--- src/rtl/mem_arb_pkg.sv ---
// mem_arb_pkg: shared types and constants for the instruction/data memory arbiter
package mem_arb_pkg;
  typedef enum logic [1:0] {OWN_NONE, OWN_IF, OWN_D} owner_t;
  localparam int STARVE_CNT_W = 4;
endpackage

--- src/rtl/mem_arbiter_if.sv ---
// mem_arbiter_if: fetch port, load/store port and memory port bundled for the arbiter
// Ports: slave = arbiter view (requests and mem_rdata in; grants, responses and memory strobes out),
//        master = core/memory view (the mirror image).
interface mem_arbiter_if #(
  parameter int ADDR_W = 32,
  parameter int MEM_AW = 10
);
  logic              if_req;
  logic [ADDR_W-1:0] if_addr;
  logic              if_gnt;
  logic              if_rvalid;
  logic [31:0]       if_rdata;
  logic              d_req;
  logic              d_we;
  logic [ADDR_W-1:0] d_addr;
  logic [31:0]       d_wdata;
  logic [3:0]        d_be;
  logic              d_gnt;
  logic              d_rvalid;
  logic [31:0]       d_rdata;
  logic              mem_en;
  logic              mem_we;
  logic [MEM_AW-1:0] mem_addr;
  logic [31:0]       mem_wdata;
  logic [3:0]        mem_be;
  logic [31:0]       mem_rdata;
  modport slave (
    input  if_req, if_addr, d_req, d_we, d_addr, d_wdata, d_be, mem_rdata,
    output if_gnt, if_rvalid, if_rdata, d_gnt, d_rvalid, d_rdata,
           mem_en, mem_we, mem_addr, mem_wdata, mem_be
  );
  modport master (
    output if_req, if_addr, d_req, d_we, d_addr, d_wdata, d_be, mem_rdata,
    input  if_gnt, if_rvalid, if_rdata, d_gnt, d_rvalid, d_rdata,
           mem_en, mem_we, mem_addr, mem_wdata, mem_be
  );
endinterface

--- src/rtl/mem_arbiter.sv ---
// mem_arbiter: shares one single-port memory between instruction fetch and load/store
// Ports: clk, reset (sync, active-high); bus (mem_arbiter_if.slave) carrying both requester ports and the memory port.
module mem_arbiter
  import mem_arb_pkg::*;
#(
  parameter int ADDR_W     = 32,
  parameter int MEM_AW     = 10,
  parameter int STARVE_MAX = 4
) (
  input logic           clk,
  input logic           reset,
  mem_arbiter_if.slave  bus
);
  localparam logic [STARVE_CNT_W-1:0] SMAX = STARVE_CNT_W'(STARVE_MAX);
  logic [STARVE_CNT_W-1:0] starve_cnt;
  owner_t                  rd_owner;
  logic                    if_win;
  logic                    unused_addr;
  // Data wins collisions unless fetch has been denied STARVE_MAX times in a row.
  assign if_win = bus.if_req && (!bus.d_req || starve_cnt == SMAX);
  assign bus.if_gnt = !reset && if_win;
  assign bus.d_gnt  = !reset && bus.d_req && !if_win;
  assign bus.mem_en    = bus.if_gnt || bus.d_gnt;
  assign bus.mem_we    = bus.d_gnt && bus.d_we;
  assign bus.mem_addr  = bus.if_gnt ? bus.if_addr[MEM_AW+1:2] : bus.d_gnt ? bus.d_addr[MEM_AW+1:2] : '0;
  assign bus.mem_wdata = bus.d_gnt ? bus.d_wdata : '0;
  assign bus.mem_be    = bus.if_gnt ? 4'hF : bus.d_gnt ? bus.d_be : 4'h0;
  // Valids are suppressed during reset so an in-flight read is dropped immediately.
  assign bus.if_rvalid = !reset && rd_owner == OWN_IF;
  assign bus.d_rvalid  = !reset && rd_owner == OWN_D;
  assign bus.if_rdata  = bus.mem_rdata;
  assign bus.d_rdata   = bus.mem_rdata;
  assign unused_addr = ^{bus.if_addr[ADDR_W-1:MEM_AW+2], bus.if_addr[1:0],
                         bus.d_addr[ADDR_W-1:MEM_AW+2], bus.d_addr[1:0]};
  always_ff @(posedge clk) begin
    if (reset) begin
      starve_cnt <= '0;
      rd_owner   <= OWN_NONE;
    end else begin
      starve_cnt <= (!bus.if_req || bus.if_gnt) ? '0 : (starve_cnt == SMAX) ? starve_cnt : starve_cnt + 1'b1;
      rd_owner   <= bus.if_gnt ? OWN_IF : (bus.d_gnt && !bus.d_we) ? OWN_D : OWN_NONE;
    end
  end
endmodule

--- src/flat_wrapper.sv ---
// flat-port wrapper written by rule: the top's interface ports become plain ports
module mem_arbiter_flat import mem_arb_pkg::*;
#(
  parameter int ADDR_W     = 32,
  parameter int MEM_AW     = 10,
  parameter int STARVE_MAX = 4
)
  (clk, reset, bus_if_req, bus_if_addr, bus_d_req, bus_d_we, bus_d_addr, bus_d_wdata, bus_d_be, bus_mem_rdata, bus_if_gnt, bus_if_rvalid, bus_if_rdata, bus_d_gnt, bus_d_rvalid, bus_d_rdata, bus_mem_en, bus_mem_we, bus_mem_addr, bus_mem_wdata, bus_mem_be);
  mem_arbiter_if #(.ADDR_W(ADDR_W), .MEM_AW(MEM_AW)) bus_i ();
  input logic clk;
  input logic reset;
  input wire logic [$bits(bus_i.if_req)-1:0] bus_if_req;
  input wire logic [$bits(bus_i.if_addr)-1:0] bus_if_addr;
  input wire logic [$bits(bus_i.d_req)-1:0] bus_d_req;
  input wire logic [$bits(bus_i.d_we)-1:0] bus_d_we;
  input wire logic [$bits(bus_i.d_addr)-1:0] bus_d_addr;
  input wire logic [$bits(bus_i.d_wdata)-1:0] bus_d_wdata;
  input wire logic [$bits(bus_i.d_be)-1:0] bus_d_be;
  input wire logic [$bits(bus_i.mem_rdata)-1:0] bus_mem_rdata;
  output wire logic [$bits(bus_i.if_gnt)-1:0] bus_if_gnt;
  output wire logic [$bits(bus_i.if_rvalid)-1:0] bus_if_rvalid;
  output wire logic [$bits(bus_i.if_rdata)-1:0] bus_if_rdata;
  output wire logic [$bits(bus_i.d_gnt)-1:0] bus_d_gnt;
  output wire logic [$bits(bus_i.d_rvalid)-1:0] bus_d_rvalid;
  output wire logic [$bits(bus_i.d_rdata)-1:0] bus_d_rdata;
  output wire logic [$bits(bus_i.mem_en)-1:0] bus_mem_en;
  output wire logic [$bits(bus_i.mem_we)-1:0] bus_mem_we;
  output wire logic [$bits(bus_i.mem_addr)-1:0] bus_mem_addr;
  output wire logic [$bits(bus_i.mem_wdata)-1:0] bus_mem_wdata;
  output wire logic [$bits(bus_i.mem_be)-1:0] bus_mem_be;
  assign bus_i.if_req = bus_if_req;
  assign bus_i.if_addr = bus_if_addr;
  assign bus_i.d_req = bus_d_req;
  assign bus_i.d_we = bus_d_we;
  assign bus_i.d_addr = bus_d_addr;
  assign bus_i.d_wdata = bus_d_wdata;
  assign bus_i.d_be = bus_d_be;
  assign bus_i.mem_rdata = bus_mem_rdata;
  assign bus_if_gnt = bus_i.if_gnt;
  assign bus_if_rvalid = bus_i.if_rvalid;
  assign bus_if_rdata = bus_i.if_rdata;
  assign bus_d_gnt = bus_i.d_gnt;
  assign bus_d_rvalid = bus_i.d_rvalid;
  assign bus_d_rdata = bus_i.d_rdata;
  assign bus_mem_en = bus_i.mem_en;
  assign bus_mem_we = bus_i.mem_we;
  assign bus_mem_addr = bus_i.mem_addr;
  assign bus_mem_wdata = bus_i.mem_wdata;
  assign bus_mem_be = bus_i.mem_be;
  mem_arbiter #(.ADDR_W(ADDR_W), .MEM_AW(MEM_AW), .STARVE_MAX(STARVE_MAX)) u_core (.clk(clk), .reset(reset), .bus(bus_i));
endmodule
--- config.mk ---
export PLATFORM = ihp-sg13g2
export DESIGN_NAME = mem_arbiter_flat
export DESIGN_NICKNAME = d
export VERILOG_FILES = /design/src/rtl/mem_arb_pkg.sv /design/src/rtl/mem_arbiter_if.sv /design/src/rtl/mem_arbiter.sv /design/src/flat_wrapper.sv
export SDC_FILE = /design/constraint.sdc
export NUM_CORES = 1
export LEC_CHECK = 0
export BUFFER_PORTS_ARGS = -buffer_cell sg13g2_buf_2
export CAP_MARGIN = 0
export CORE_MARGIN = 20
export CORE_UTILIZATION = 30
export CTS_CLUSTER_SIZE = 6
export DETAILED_ROUTE_END_ITERATION = 16
export GPL_TIMING_DRIVEN = 0
export PLACE_DENSITY = 0.86
export SYNTH_ARGS = -nofsm -noshare
export SYNTH_HDL_FRONTEND = slang
export SYNTH_SLANG_ARGS = --single-unit
--- constraint.sdc ---
create_clock -name clk -period 1.3 [get_ports clk]
set_clock_uncertainty 0.15 [all_clocks]
set_input_delay 0.39 -clock clk [delete_from_list [all_inputs] [get_ports clk]]
set_output_delay 0.39 -clock clk [all_outputs]
set_load 0.01 [all_outputs]
==> results.md, run 1 <==
* Status: finished, violations left
* Failing checks: negative setup slack
* RSZ-0062 raised after global routing: true
* CTS tree: built
* WS Path Type: input pin to output port
* Detailed-route via count at about 2,600
* Total Power at 0.000998 W
* Count of final hold-check violations at 0
* # IOs at 253
* Clock latency on the worst-skew pair at 0.16 ns
* NumNets Final at ~640
* Tapcell count at 0
* Clock Sinks at 6
* Post-Place Cells at 466
* ANT cells at 0
* Leak pwr at 228 nW
* Initial Utilization at 0.312
* Syn. warnings at 1
* Clk root buf: buf_4
* Fin crit period at between 1.5 and 2 ns
* TritonRoute pass-1 iters at 4
* Core ar. at 8450 sq um
* DIE HEIGHT at between 100 and 150 um
* Routed WL at 14,700 um
* Crit-path max FO at 5
* Worst Max-Slew Pin Slew at 0.153 ns
* Gr usage total at 0.0951
* Slew Limit Fails at 0
* Critical path arrival at 1.12 ns
* Worst min path class: register to register
* Tcrit/Tclk final at 1.27
* Metal4 global-route usage at 0
* Grt Metal3 use at 0.109
* Number of I/O port buffers at roughly 180
* Post-route ant nets at 0
* Share of layout cells above drive strength 1 at 0.557
* CP startpoint: reset
* Antenna violations before repair at 0
* Initial drt markers at 201
* Worst path max stage delay at 0.12 ns
* Final setup viols at 52
* CTS Buf Count at 3
* Cells after Synth at 266
* Routed length per instance at around 30 um
* Number of global-route vias before repair at about 2,300
* Largest net degree at the start of global routing at 9
* Sequential share of the synthesized area at 0.111
* Fill count at ~380
* Global-route wire length before repair at 18,500 um
* Hold Path Cell Cnt at 1
* Clock Tree Buf Depth at 2
* Peak VDD IR at just under 4000 uV
* Area growth syn-to-layout at 131%
* Critical Path End Type: output port
* Final WS setup at -0.357 ns
* Global route hottest layer: Metal2
* Hold-fix buffers at CTS at 0
* Final std cells w/o fill at approximately 500
* # rows at 24
* Synth unique cells at 24
* Clk slew on worst S/H paths at 0.03 ns
* Slew margin rel. at 0.939
* Synthesis-stage register bit count at 6
* Max Cap Viol at 0
* CP cell instances: buf_16, buf_16, nand2b_1, buf_8, buf_1, buf_8, nor3_2, buf_2
* Metal2 usage at 0.298
* Overflow after GRT at 0
* FF-to-FF Start: u_core.starve_cnt[0]
* Cell count of the worst reg-to-reg path at 6
* H-tree depth at 1
* CP max stage cell: nand2b_1
* Pwr dens at 164 nW/um^2
* Die X at about 130 um
* Max-fanout violation count at 0
* Cell area after synthesis at 2640 sq um
* Avg Vias per Cell at 5.22
* Max Freq at 603 MHz
* Worst path required time at 0.76 ns
* GPL Wtd Cong at 0.623
* # DRC at 0
* Die area at around 18,000 sq um
* Detailed-placement wirelength estimate at about 11,000 um
* Hold_sp: u_core.starve_cnt[0]
* CP Launch Type: input pin
* Mean post-synth cell area at ~9.9 sq um
==> cell families after synthesis <==
group           after synthesis  share of synthesized area
simple gates                113                      0.443
other cells                   1                    0.00275
buf+inv                     122                      0.343
compound gates               22                     0.0895
flops                         6                      0.111
xor+xnor                      2                     0.0110
==> placed cells by master (no fill, tap or decap), types with 7 or more instances in the layout <==
cell type | synthesis | final
nor3_2 | 0 | 33
buf_1 | 70 | 83
buf_2 | 11 | 182
buf_8 | 3 | 17
buf_16 | 0 | 24
inv_1 | 36 | 35
nand3b_1 | 30 | 30
nand4_1 | 20 | 20
a21o_1 | 10 | 10
a21oi_1 | 10 | 7
==> registers in the layout, summed over array words and instances, names as in the netlist <==
name and cells:
u_core.rd_owner 2, u_core.starve_cnt 4
==> metrics by stage <==
stage | setup TNS [ns] | hold slack, ns | instance area (sq um) | utilization | worst slack [ns]
floorplan | -2.48 | 0.165 | 3090 | - | -0.0765
global placement | -13.92 | 0.184 | 4680 | 0.554 | -0.318
detailed placement | -27.64 | 0.186 | 4820 | 0.571 | -0.662
CTS | -14.17 | 0.179 | 5800 | 0.686 | -0.317
global route | -17.28 | 0.201 | 6090 | 0.721 | -0.386
finish | -15.74 | 0.177 | 6090 | 0.721 | -0.357
==> metal layers <==
metal   share of wire  wire, um
Metal2           0.62      9100
Metal3           0.32      4730
Metal4          0.062       915
Metal5              0         0
==> synthesized netlist by cell type <==
master    count  area [sq um]
or2_1         4          36.3
o21ai_1       2          18.1
nand2b_1      1          9.07
xor2_1        1          14.5
a21oi_1      10          90.7
buf_4         2          29.0
and3_1        1          12.7
buf_1        70           508
nand3b_1     30           381
nor3_1       38           345
nand4_1      20           218
nor2_1        5          36.3
buf_2        11          99.8
nand3_1       1          9.07
tiehi         1          7.26
nand2_1       2          14.5
inv_1        36           196
nor2b_1       9          81.6
a21o_1       10           127
xnor2_1       1          14.5
dfrbpq_1      6           294
nor2_2        1          10.9
buf_8         3          70.8
nor2b_2       1          12.7
==> critical path, delay by kind of cell <==
family,cells,cell delay [ns]
buffers and inverters,6,0.53
AND/OR/NAND/NOR,2,0.20
==> path summary, 6_finish.rpt <==
| path | endpoint | slack (ns) |
|---|---|---|
| setup / recovery | bus_mem_wdata[0] | -0.36 |
| hold / removal | u_core.starve_cnt[0] | 0.18 |
| setup reg to reg | u_core.rd_owner[1] | 0.21 |
| hold reg to reg | u_core.starve_cnt[0] | 0.18 |
==> final cells by class <==
cell class / instances / area [sq um] / area share
buffer: 85 / 1070 / 0.175
clock buffer: 3 / 43.5 / 0.00715
inverter: 36 / 209 / 0.0343
multi-input combinational: 137 / 1710 / 0.280
sequential: 6 / 301 / 0.0495
tie: 6 / 43.5 / 0.00715
timing repair buffer: 224 / 2720 / 0.447
==> where the power goes <==
group	internal (W)	total [W]	switching, W
registers	0.000255	0.000257	0.00000221
clock network	0.0000841	0.000133	0.0000487
logic	0.000356	0.000608	0.000252
==> timing repair <==
| action | 4_1_cts | 5_1_grt |
|---|---|---|
| resized for setup | 91 | 18 |
| pin swaps | 25 | 9 |
| setup endpoints to repair | 53 | 52 |
| setup buffers | 17 | 12 |
(Power assumes the default switching activity.)
==> inputs of run 2 (changes only) <==
--- a/config.mk
+++ b/config.mk
@@ -8,11 +8,11 @@
 export BUFFER_PORTS_ARGS = -buffer_cell sg13g2_buf_2
 export CAP_MARGIN = 0
 export CORE_MARGIN = 20
-export CORE_UTILIZATION = 30
+export CORE_UTILIZATION = 33
 export CTS_CLUSTER_SIZE = 6
 export DETAILED_ROUTE_END_ITERATION = 16
 export GPL_TIMING_DRIVEN = 0
-export PLACE_DENSITY = 0.86
+export PLACE_DENSITY = 0.89
 export SYNTH_ARGS = -nofsm -noshare
 export SYNTH_HDL_FRONTEND = slang
 export SYNTH_SLANG_ARGS = --single-unit
==> constraint.sdc (replaced) <==
create_clock -name clk -period 1.9 [get_ports clk]
set_clock_uncertainty 0.15 [all_clocks]
set_input_delay 0.57 -clock clk [delete_from_list [all_inputs] [get_ports clk]]
set_output_delay 0.57 -clock clk [all_outputs]
set_load 0.01 [all_outputs]
==> run 2 against run 1 <==
Compared with the run above: the flow still finishes with violations (negative setup slack); combinational power decreased by 35%; count of clock-buffer cells in the layout unchanged; via count decreased by 4.0%; setup slack improved by 0.19 ns; critical endpoint is now bus_mem_addr[9]; largest power group unchanged; highest routed layer unchanged.
==> results.md, run 2 (synthesized netlist as in run 1, its figures left out) <==
* DIE HEIGHT at 129 um (was 134 um)
* Clk root buf: buf_4 (unchanged)
* RSZ-0062 raised after global routing: true (unchanged)
* Overflow after GRT at 0 (unchanged)
* H-tree depth at 1 (unchanged)
* Area growth syn-to-layout at 109% (was 131%)
* Worst min path class: register to register (unchanged)
* Top reg by flops: u_core.starve_cnt (unchanged)
* Fin crit period at 2.07 ns
* Leak pwr at 181 nW (was 228 nW)
* Clk slew on worst S/H paths at 0.03 ns (about the same)
* Total negative setup slack at -5.00 ns (was -15.74 ns)
* Worst-case register-to-register setup slack at 0.75 ns (was 0.21 ns)
* Routed length per instance at 28.9 um (was 29.7 um)
* Pwr dens at 120 nW/um^2 (was 164 nW/um^2)
* # DRC at 0 (unchanged)
* FF-to-FF Start: u_core.starve_cnt[2] (was u_core.starve_cnt[0])
* Tcrit/Tclk final at 1.09
* Seq pwr share at 0.266 (was 0.258)
* Pre-CTS setup slack at -0.456 ns (was -0.662 ns)
* Antenna violations before repair at 0 (unchanged)
* Detailed-route via count at 2,491 (was 2,595)
* Number of global-route vias before repair at 2,426 (was 2,334)
* Design area at 5520 sq um (was 6090 sq um)
* Detailed-placement wirelength estimate at 11,000 um (about the same)
* CP max stage cell: a21o_1 (was nand2b_1)
* Post-place instance area at 4410 sq um (was 4820 sq um)
* Worst Max-Slew Pin Slew at 0.246 ns (was 0.153 ns)
* Hold-fix buffers at CTS at 0 (unchanged)
* Die X at 129 um (was 134 um)
* Most frequent cells in the layout: buf_2 (182), buf_1 (79), inv_1 (35) (was buf_2 (182), buf_1 (83), inv_1 (35))
* Final setup viols at 48 (was 52)
* Critical path arrival at 1.35 ns (was 1.12 ns)
* Tapcell count at 0 (unchanged)
* Switching share of total power at 0.305 (was 0.304)
* Max Freq at 483 MHz
* WS Path Type: input pin to output port (unchanged)
* Crit-path max FO at 7 (was 5)
* Avg Vias per Cell at 5.16 (was 5.22)
* CP cell instances: buf_16, buf_16, buf_16, buf_2, buf_16, nand3b_1, a21o_1, nand4_1, buf_2 (was buf_16, buf_16, nand2b_1, buf_8, buf_1, buf_8, nor3_2, buf_2)
* Cell mode on critical path: buf_16
* Combinational power share at 0.600 (was 0.609)
* Max Cap Viol at 0 (unchanged)
* Gr usage total at 0.106 (was 0.0951)
* # rows at 22 (was 24)
* Worst path max stage delay at 0.14 ns (was 0.12 ns)
* NumNets Final at 622 (was 636)
* Largest net degree at the start of global routing at 9 (unchanged)
* Post-route ant nets at 0 (unchanged)
* Status: finished, violations left (unchanged)
* Final core utilization at 0.748 (was 0.721)
* Critical Path End Type: output port (unchanged)
* Routed WL at 14,000 um (was 14,700 um)
* NetSw at 0.000201 W (was 0.000303 W)
* Clock Tree Buf Depth at 2 (unchanged)
* Core ar. at 7380 sq um (was 8450 sq um)
* Number of I/O port buffers at 175 (unchanged)
* GPL Wtd Cong at 0.649 (was 0.623)
* Endpoint of the worst setup timing path: bus_mem_addr[9] (was bus_mem_wdata[0])
* Die area at 16,700 sq um (was 17,900 sq um)
* ANT cells at 0 (unchanged)
* Slew Limit Fails at 0 (unchanged)
* Max-fanout violation count at 0 (unchanged)
* TritonRoute pass-1 iters at 4 (unchanged)
* Internal at 0.000459 W (was 0.000695 W)
* Failing checks: negative setup slack (unchanged)
* Initial Utilization at 0.357 (was 0.312)
* Count of final hold-check violations at 0 (unchanged)
* CTS Buf Count at 3 (unchanged)
* Slew margin rel. at 0.902 (was 0.939)
* # IOs at 253 (unchanged)
* CTS tree: built (unchanged)
* Clock share of power at 0.134 (was 0.133)
* Worst path required time at 1.18 ns (was 0.76 ns)
* Cell count of the worst reg-to-reg path at 5 (was 6)
* CP startpoint: reset (unchanged)
* Global-route wire length before repair at 19,200 um (was 18,500 um)
* Initial drt markers at 159 (was 201)
* Worst r2r dst: u_core.starve_cnt[0] (was u_core.rd_owner[1])
* Peak VDD IR at 830 uV (was 3870 uV)
* CP Launch Type: input pin (unchanged)
* Clock Sinks at 6 (unchanged)
* Final WS setup at -0.169 ns (was -0.357 ns)
* Most common cell after layout, fill and taps aside: buf_2 (unchanged)
* WHS at 0.221 ns (was 0.177 ns)
* Max reg flops at 4 (unchanged)
* Share of layout cells above drive strength 1 at 0.538 (was 0.557)
* Biggest regs: u_core.starve_cnt (4), u_core.rd_owner (2) (unchanged)
* Clock latency on the worst-skew pair at 0.16 ns (about the same)
run 2: cell count changes in the layout (fill, tap and decap cells not counted), sizes merged:
| cell | previous run | this run |
|---|---|---|
| buf | 312 | 298 |
run 2: metrics by stage:
step	std cells	power [W]
after CTS	482	0.000637
after floorplan	271	0.000309
final	483	0.000661
after detailed placement	466	0.000472
after global placement	446	0.000456
after global routing	483	0.000690
run 2: layer usage:
| layer | global-route usage | wire [um] |
|---|---|---|
| Metal5 | 0 | 0 |
| Metal2 | 0.285 | 7870 |
| Metal4 | 0.00770 | 694 |
| Metal3 | 0.149 | 5380 |
run 2: worst max-delay path, delay by kind of cell:
| kind | cells | cell delay [ns] |
|---|---|---|
| buffers and inverters | 6 | 0.47 |
| AND/OR/NAND/NOR | 2 | 0.17 |
| AO/OA/AOI/OAI | 1 | 0.14 |
run 2: power groups by stage:
| stage | logic [W] | clock network, W | registers [W] |
|---|---|---|---|
| 6_report | 0.000396 | 0.0000886 | 0.000176 |
| 5_1_grt | 0.000419 | 0.0000953 | 0.000176 |
| 4_1_cts | 0.000371 | 0.0000901 | 0.000175 |
| 3_5_place_dp | 0.000295 | 0 | 0.000177 |
| 3_3_place_gp | 0.000279 | 0 | 0.000177 |
| 2_1_floorplan | 0.000132 | 0 | 0.000177 |
run 2: layout make-up:
class | instances | area [sq um]
buffer | 86 | 905
fill | 326 | 1860
inverter | 36 | 209
clock buffer | 3 | 43.5
multi-input combinational | 137 | 1690
sequential | 6 | 294
tie | 6 | 43.5
timing repair buffer | 209 | 2340
run 2: worst min-delay path by stage:
| stage | end | cells past startpoint | start |
|---|---|---|---|
| 2_1_floorplan | u_core.starve_cnt[0] | 1 | u_core.starve_cnt[0] |
| 3_3_place_gp | u_core.starve_cnt[0] | 1 | u_core.starve_cnt[0] |
| 3_5_place_dp | u_core.starve_cnt[0] | 2 | u_core.starve_cnt[3] |
| 4_1_cts | u_core.starve_cnt[0] | 1 | u_core.starve_cnt[0] |
| 5_1_grt | u_core.starve_cnt[1] | 2 | u_core.starve_cnt[1] |
| 6_report | u_core.starve_cnt[1] | 2 | u_core.starve_cnt[1] |
run 2: what timing repair did:
item	CTS	global route
setup buffers	13	3
gates resized for setup	100	26
pin swaps	16	14
endpoints found under the setup margin	52	50
gates cloned	0	0
==> inputs of run 3 (changes only) <==
--- a/config.mk
+++ b/config.mk
@@ -5,10 +5,11 @@
 export SDC_FILE = /design/constraint.sdc
 export NUM_CORES = 1
 export LEC_CHECK = 0
+export ABC_AREA = 1
 export BUFFER_PORTS_ARGS = -buffer_cell sg13g2_buf_2
 export CAP_MARGIN = 0
 export CORE_MARGIN = 20
-export CORE_UTILIZATION = 33
+export CORE_UTILIZATION = 28
 export CTS_CLUSTER_SIZE = 6
 export DETAILED_ROUTE_END_ITERATION = 16
 export GPL_TIMING_DRIVEN = 0
==> run 3 against run 2 <==
Compared with the run above: hold slack got worse by 0.082 ns; sequential power barely moved; first-iteration DRC count fell by 57%; sequential share of layout area rose by 1.7 points; register-to-register slack barely moved; count of clock-buffer cells in the layout did not move; critical path depth rose by 1; synthesized area fell by 25%; the run still ends with negative setup slack unresolved; critical path type unchanged; via count fell by 35%.
==> results.md, run 3 <==
* H-tree depth at 1 (unchanged)
* Pre-CTS setup slack at -0.255 ns (was -0.456 ns)
* TritonRoute pass-1 iters at 4 (unchanged)
* Post-route ant nets at 0 (unchanged)
* Routed length per instance at 25.9 um (was 28.9 um)
* Top-count cell post-synth: buf_1 (unchanged)
* Worst-case register-to-register setup slack at 0.76 ns (was 0.75 ns)
* Share of layout cells above drive strength 1 at 0.661 (was 0.538)
* Hold-fix buffers at CTS at 0 (unchanged)
* Syn. warnings at 1 (unchanged)
* Mean post-synth cell area at 11.1 sq um (was 9.91 sq um)
* Detailed-placement wirelength estimate at 8870 um (was 11,000 um)
* Critical Path End Type: output port (unchanged)
* Design area at 4190 sq um (was 5520 sq um)
* Post-Place Cells at 366 (was 466)
* Count of final hold-check violations at 0 (unchanged)
* ANT cells at 0 (unchanged)
* # IOs at 253 (unchanged)
* Sequential share of the synthesized area at 0.149 (was 0.111)
* Pwr dens at 139 nW/um^2 (was 120 nW/um^2)
* Routed WL at 9910 um (was 14,000 um)
* Synth unique cells at 22 (was 24)
* WS Path Type: input pin to output port (unchanged)
* Final WS setup at -0.0784 ns (was -0.169 ns)
* Clk root buf: buf_4 (unchanged)
* Clk slew on worst S/H paths at 0.03 ns (about the same)
* Clock Tree Buf Depth at 2 (unchanged)
* Max reg flops at 4 (unchanged)
* Clock latency on the worst-skew pair at 0.16 ns (about the same)
* Core ar. at 6630 sq um (was 7380 sq um)
* CP Launch Type: input pin (unchanged)
* Total Power at 0.000583 W (was 0.000661 W)
* Max Freq at 505 MHz (was 483 MHz)
* Leak pwr at 201 nW (was 181 nW)
* Global-route wire length before repair at 13,300 um (was 19,200 um)
* Cell accounting for the most synthesized area: buf_1 (unchanged)
* Fin crit period at 1.98 ns (was 2.07 ns)
* Worst min path class: register to register (unchanged)
* Critical path arrival at 1.26 ns (was 1.35 ns)
* Avg Vias per Cell at 4.21 (was 5.16)
* Number of global-route vias before repair at 1,650 (was 2,426)
* CTS Buf Count at 3 (unchanged)
* Overflow after GRT at 0 (unchanged)
* Peak VDD IR at 1380 uV (was 830 uV)
* Tapcell count at 0 (unchanged)
* Number of I/O port buffers at 176 (was 175)
* Final std cells w/o fill at 383 (was 483)
* Synth Flop Type: dfrbpq_1 (unchanged)
* Yosys top cell area share at 0.243 (was 0.193)
* Area growth syn-to-layout at 113% (was 109%)
* Worst Max-Slew Pin Slew at 0.167 ns (was 0.246 ns)
* Antenna violations before repair at 0 (unchanged)
* Worst path required time at 1.18 ns (about the same)
* Post-place instance area at 3650 sq um (was 4410 sq um)
* # DRC at 0 (unchanged)
* Synth top area cells: buf_1 (24%), nor2b_2 (18%), dfrbpq_1 (15%), buf_16 (6.9%), nand2_2 (6.6%) (was buf_1 (19%), nand3b_1 (14%), nor3_1 (13%), dfrbpq_1 (11%), nand4_1 (8.3%))
* Synthesis-stage register bit count at 6 (unchanged)
* Cells after Synth at 178 (was 266)
* Slew Limit Fails at 0 (unchanged)
* Largest net degree at the start of global routing at 9 (unchanged)
* Initial drt markers at 69 (was 159)
* Die X at 124 um (was 129 um)
* # rows at 21 (was 22)
* Tcrit/Tclk final at 1.04 (was 1.09)
* Most common cell after layout, fill and taps aside: buf_2 (unchanged)
* Initial Utilization at 0.297 (was 0.357)
* Failing checks: negative setup slack (unchanged)
* GPL Wtd Cong at 0.664 (was 0.649)
* Status: finished, violations left (unchanged)
* Cell area after synthesis at 1970 sq um (was 2640 sq um)
* Final setup viols at 41 (was 48)
* Detailed-route via count at 1,612 (was 2,491)
* Crit-path max FO at 3 (was 7)
* Gr usage total at 0.0806 (was 0.106)
* NumNets Final at 522 (was 622)
* Die area at 15,300 sq um (was 16,700 sq um)
* Slew margin rel. at 0.933 (was 0.902)
* Max Cap Viol at 0 (unchanged)
* RSZ-0062 raised after global routing: true (unchanged)
* Clock Sinks at 6 (unchanged)
* Biggest regs: u_core.starve_cnt (4), u_core.rd_owner (2) (unchanged)
* Max-fanout violation count at 0 (unchanged)
* DIE HEIGHT at 124 um (was 129 um)
* Top reg by flops: u_core.starve_cnt (unchanged)
* Most frequent cells in the layout: buf_2 (179), buf_1 (71), nor2b_2 (28) (was buf_2 (182), buf_1 (79), inv_1 (35))
* CTS tree: built (unchanged)
* Most frequent cells after synthesis: buf_1 (66), nor2b_2 (28), nand2_1 (12), nand2_2 (12), nand4_1 (10) (was buf_1 (70), nor3_1 (38), inv_1 (36))
[run 3: cell types whose count changed after synthesis, moves of 12 or more]
cell	delta
nand2_2	+12
inv_1	-27
nor2b_2	+27
nor3_1	-37
nand3b_1	-30
[run 3: stage by stage]
stage | TNS, ns | utilization | hold slack, ns
after floorplan | 0 | - | 0.108
after global placement | -1.14 | 0.543 | 0.118
after detailed placement | -7.94 | 0.551 | 0.128
after CTS | -1.58 | 0.608 | 0.136
after global routing | -3.09 | 0.632 | 0.151
final | -1.31 | 0.632 | 0.139
[run 3: cell families (layout without fill, tap and decap cells)]
logic type	after synthesis	count (layout)	synth area share
AND/OR/NAND/NOR	81	81	0.436
AO/OA/AOI/OAI	7	7	0.0323
other	1	6	0.00369
XOR/XNOR	1	1	0.00737
flip-flops	6	6	0.149
buffers and inverters	82	282	0.371
[run 3: what timing repair did]
item,in CTS,in global routing
endpoints found under the hold margin,0,0
endpoints found under the setup margin,40,47
setup buffers,8,7
pin swaps,2,1
resized for setup,31,18
[run 3: critical path, cell delays in order]
cell     delay (ns)
buf_16         0.06
nand2_2        0.03
nand2_2        0.06
buf_2          0.09
nor2_2         0.07
buf_2          0.11
buf_1          0.07
nand2_1        0.05
nand2_1        0.05
buf_2          0.10
[run 3: path summary, 6_finish.rpt]
kind,start,to,cells after the start
worst min register to register,u_core.starve_cnt[0],u_core.starve_cnt[0],1
worst min-delay path,u_core.starve_cnt[0],u_core.starve_cnt[0],1
worst max-delay path,bus_d_req,bus_mem_addr[9],10
worst max register to register,u_core.starve_cnt[2],u_core.rd_owner[1],11
[run 3: power breakdown]
part	switching, W	internal (W)
Clock	0.0000277	0.0000574
Combinational	0.000127	0.000194
Sequential	0.00000116	0.000175
[run 3: area by class of cell]
class                   count  area [sq um]
fillers                   352          2440
repair buffers            198          2100
multi-input cells          89           958
plain buffers              71           664
flip-flops and latches      6           294
inverters                  10          83.5
clock buffers               3          43.5
tie cells                   6          43.5
[run 3: metal layers]
metal / global-route usage / routed length [um]
Metal2: 0.194 / 5270
Metal3: 0.136 / 4600
Metal4: 0 / 40
Metal5: 0 / 0
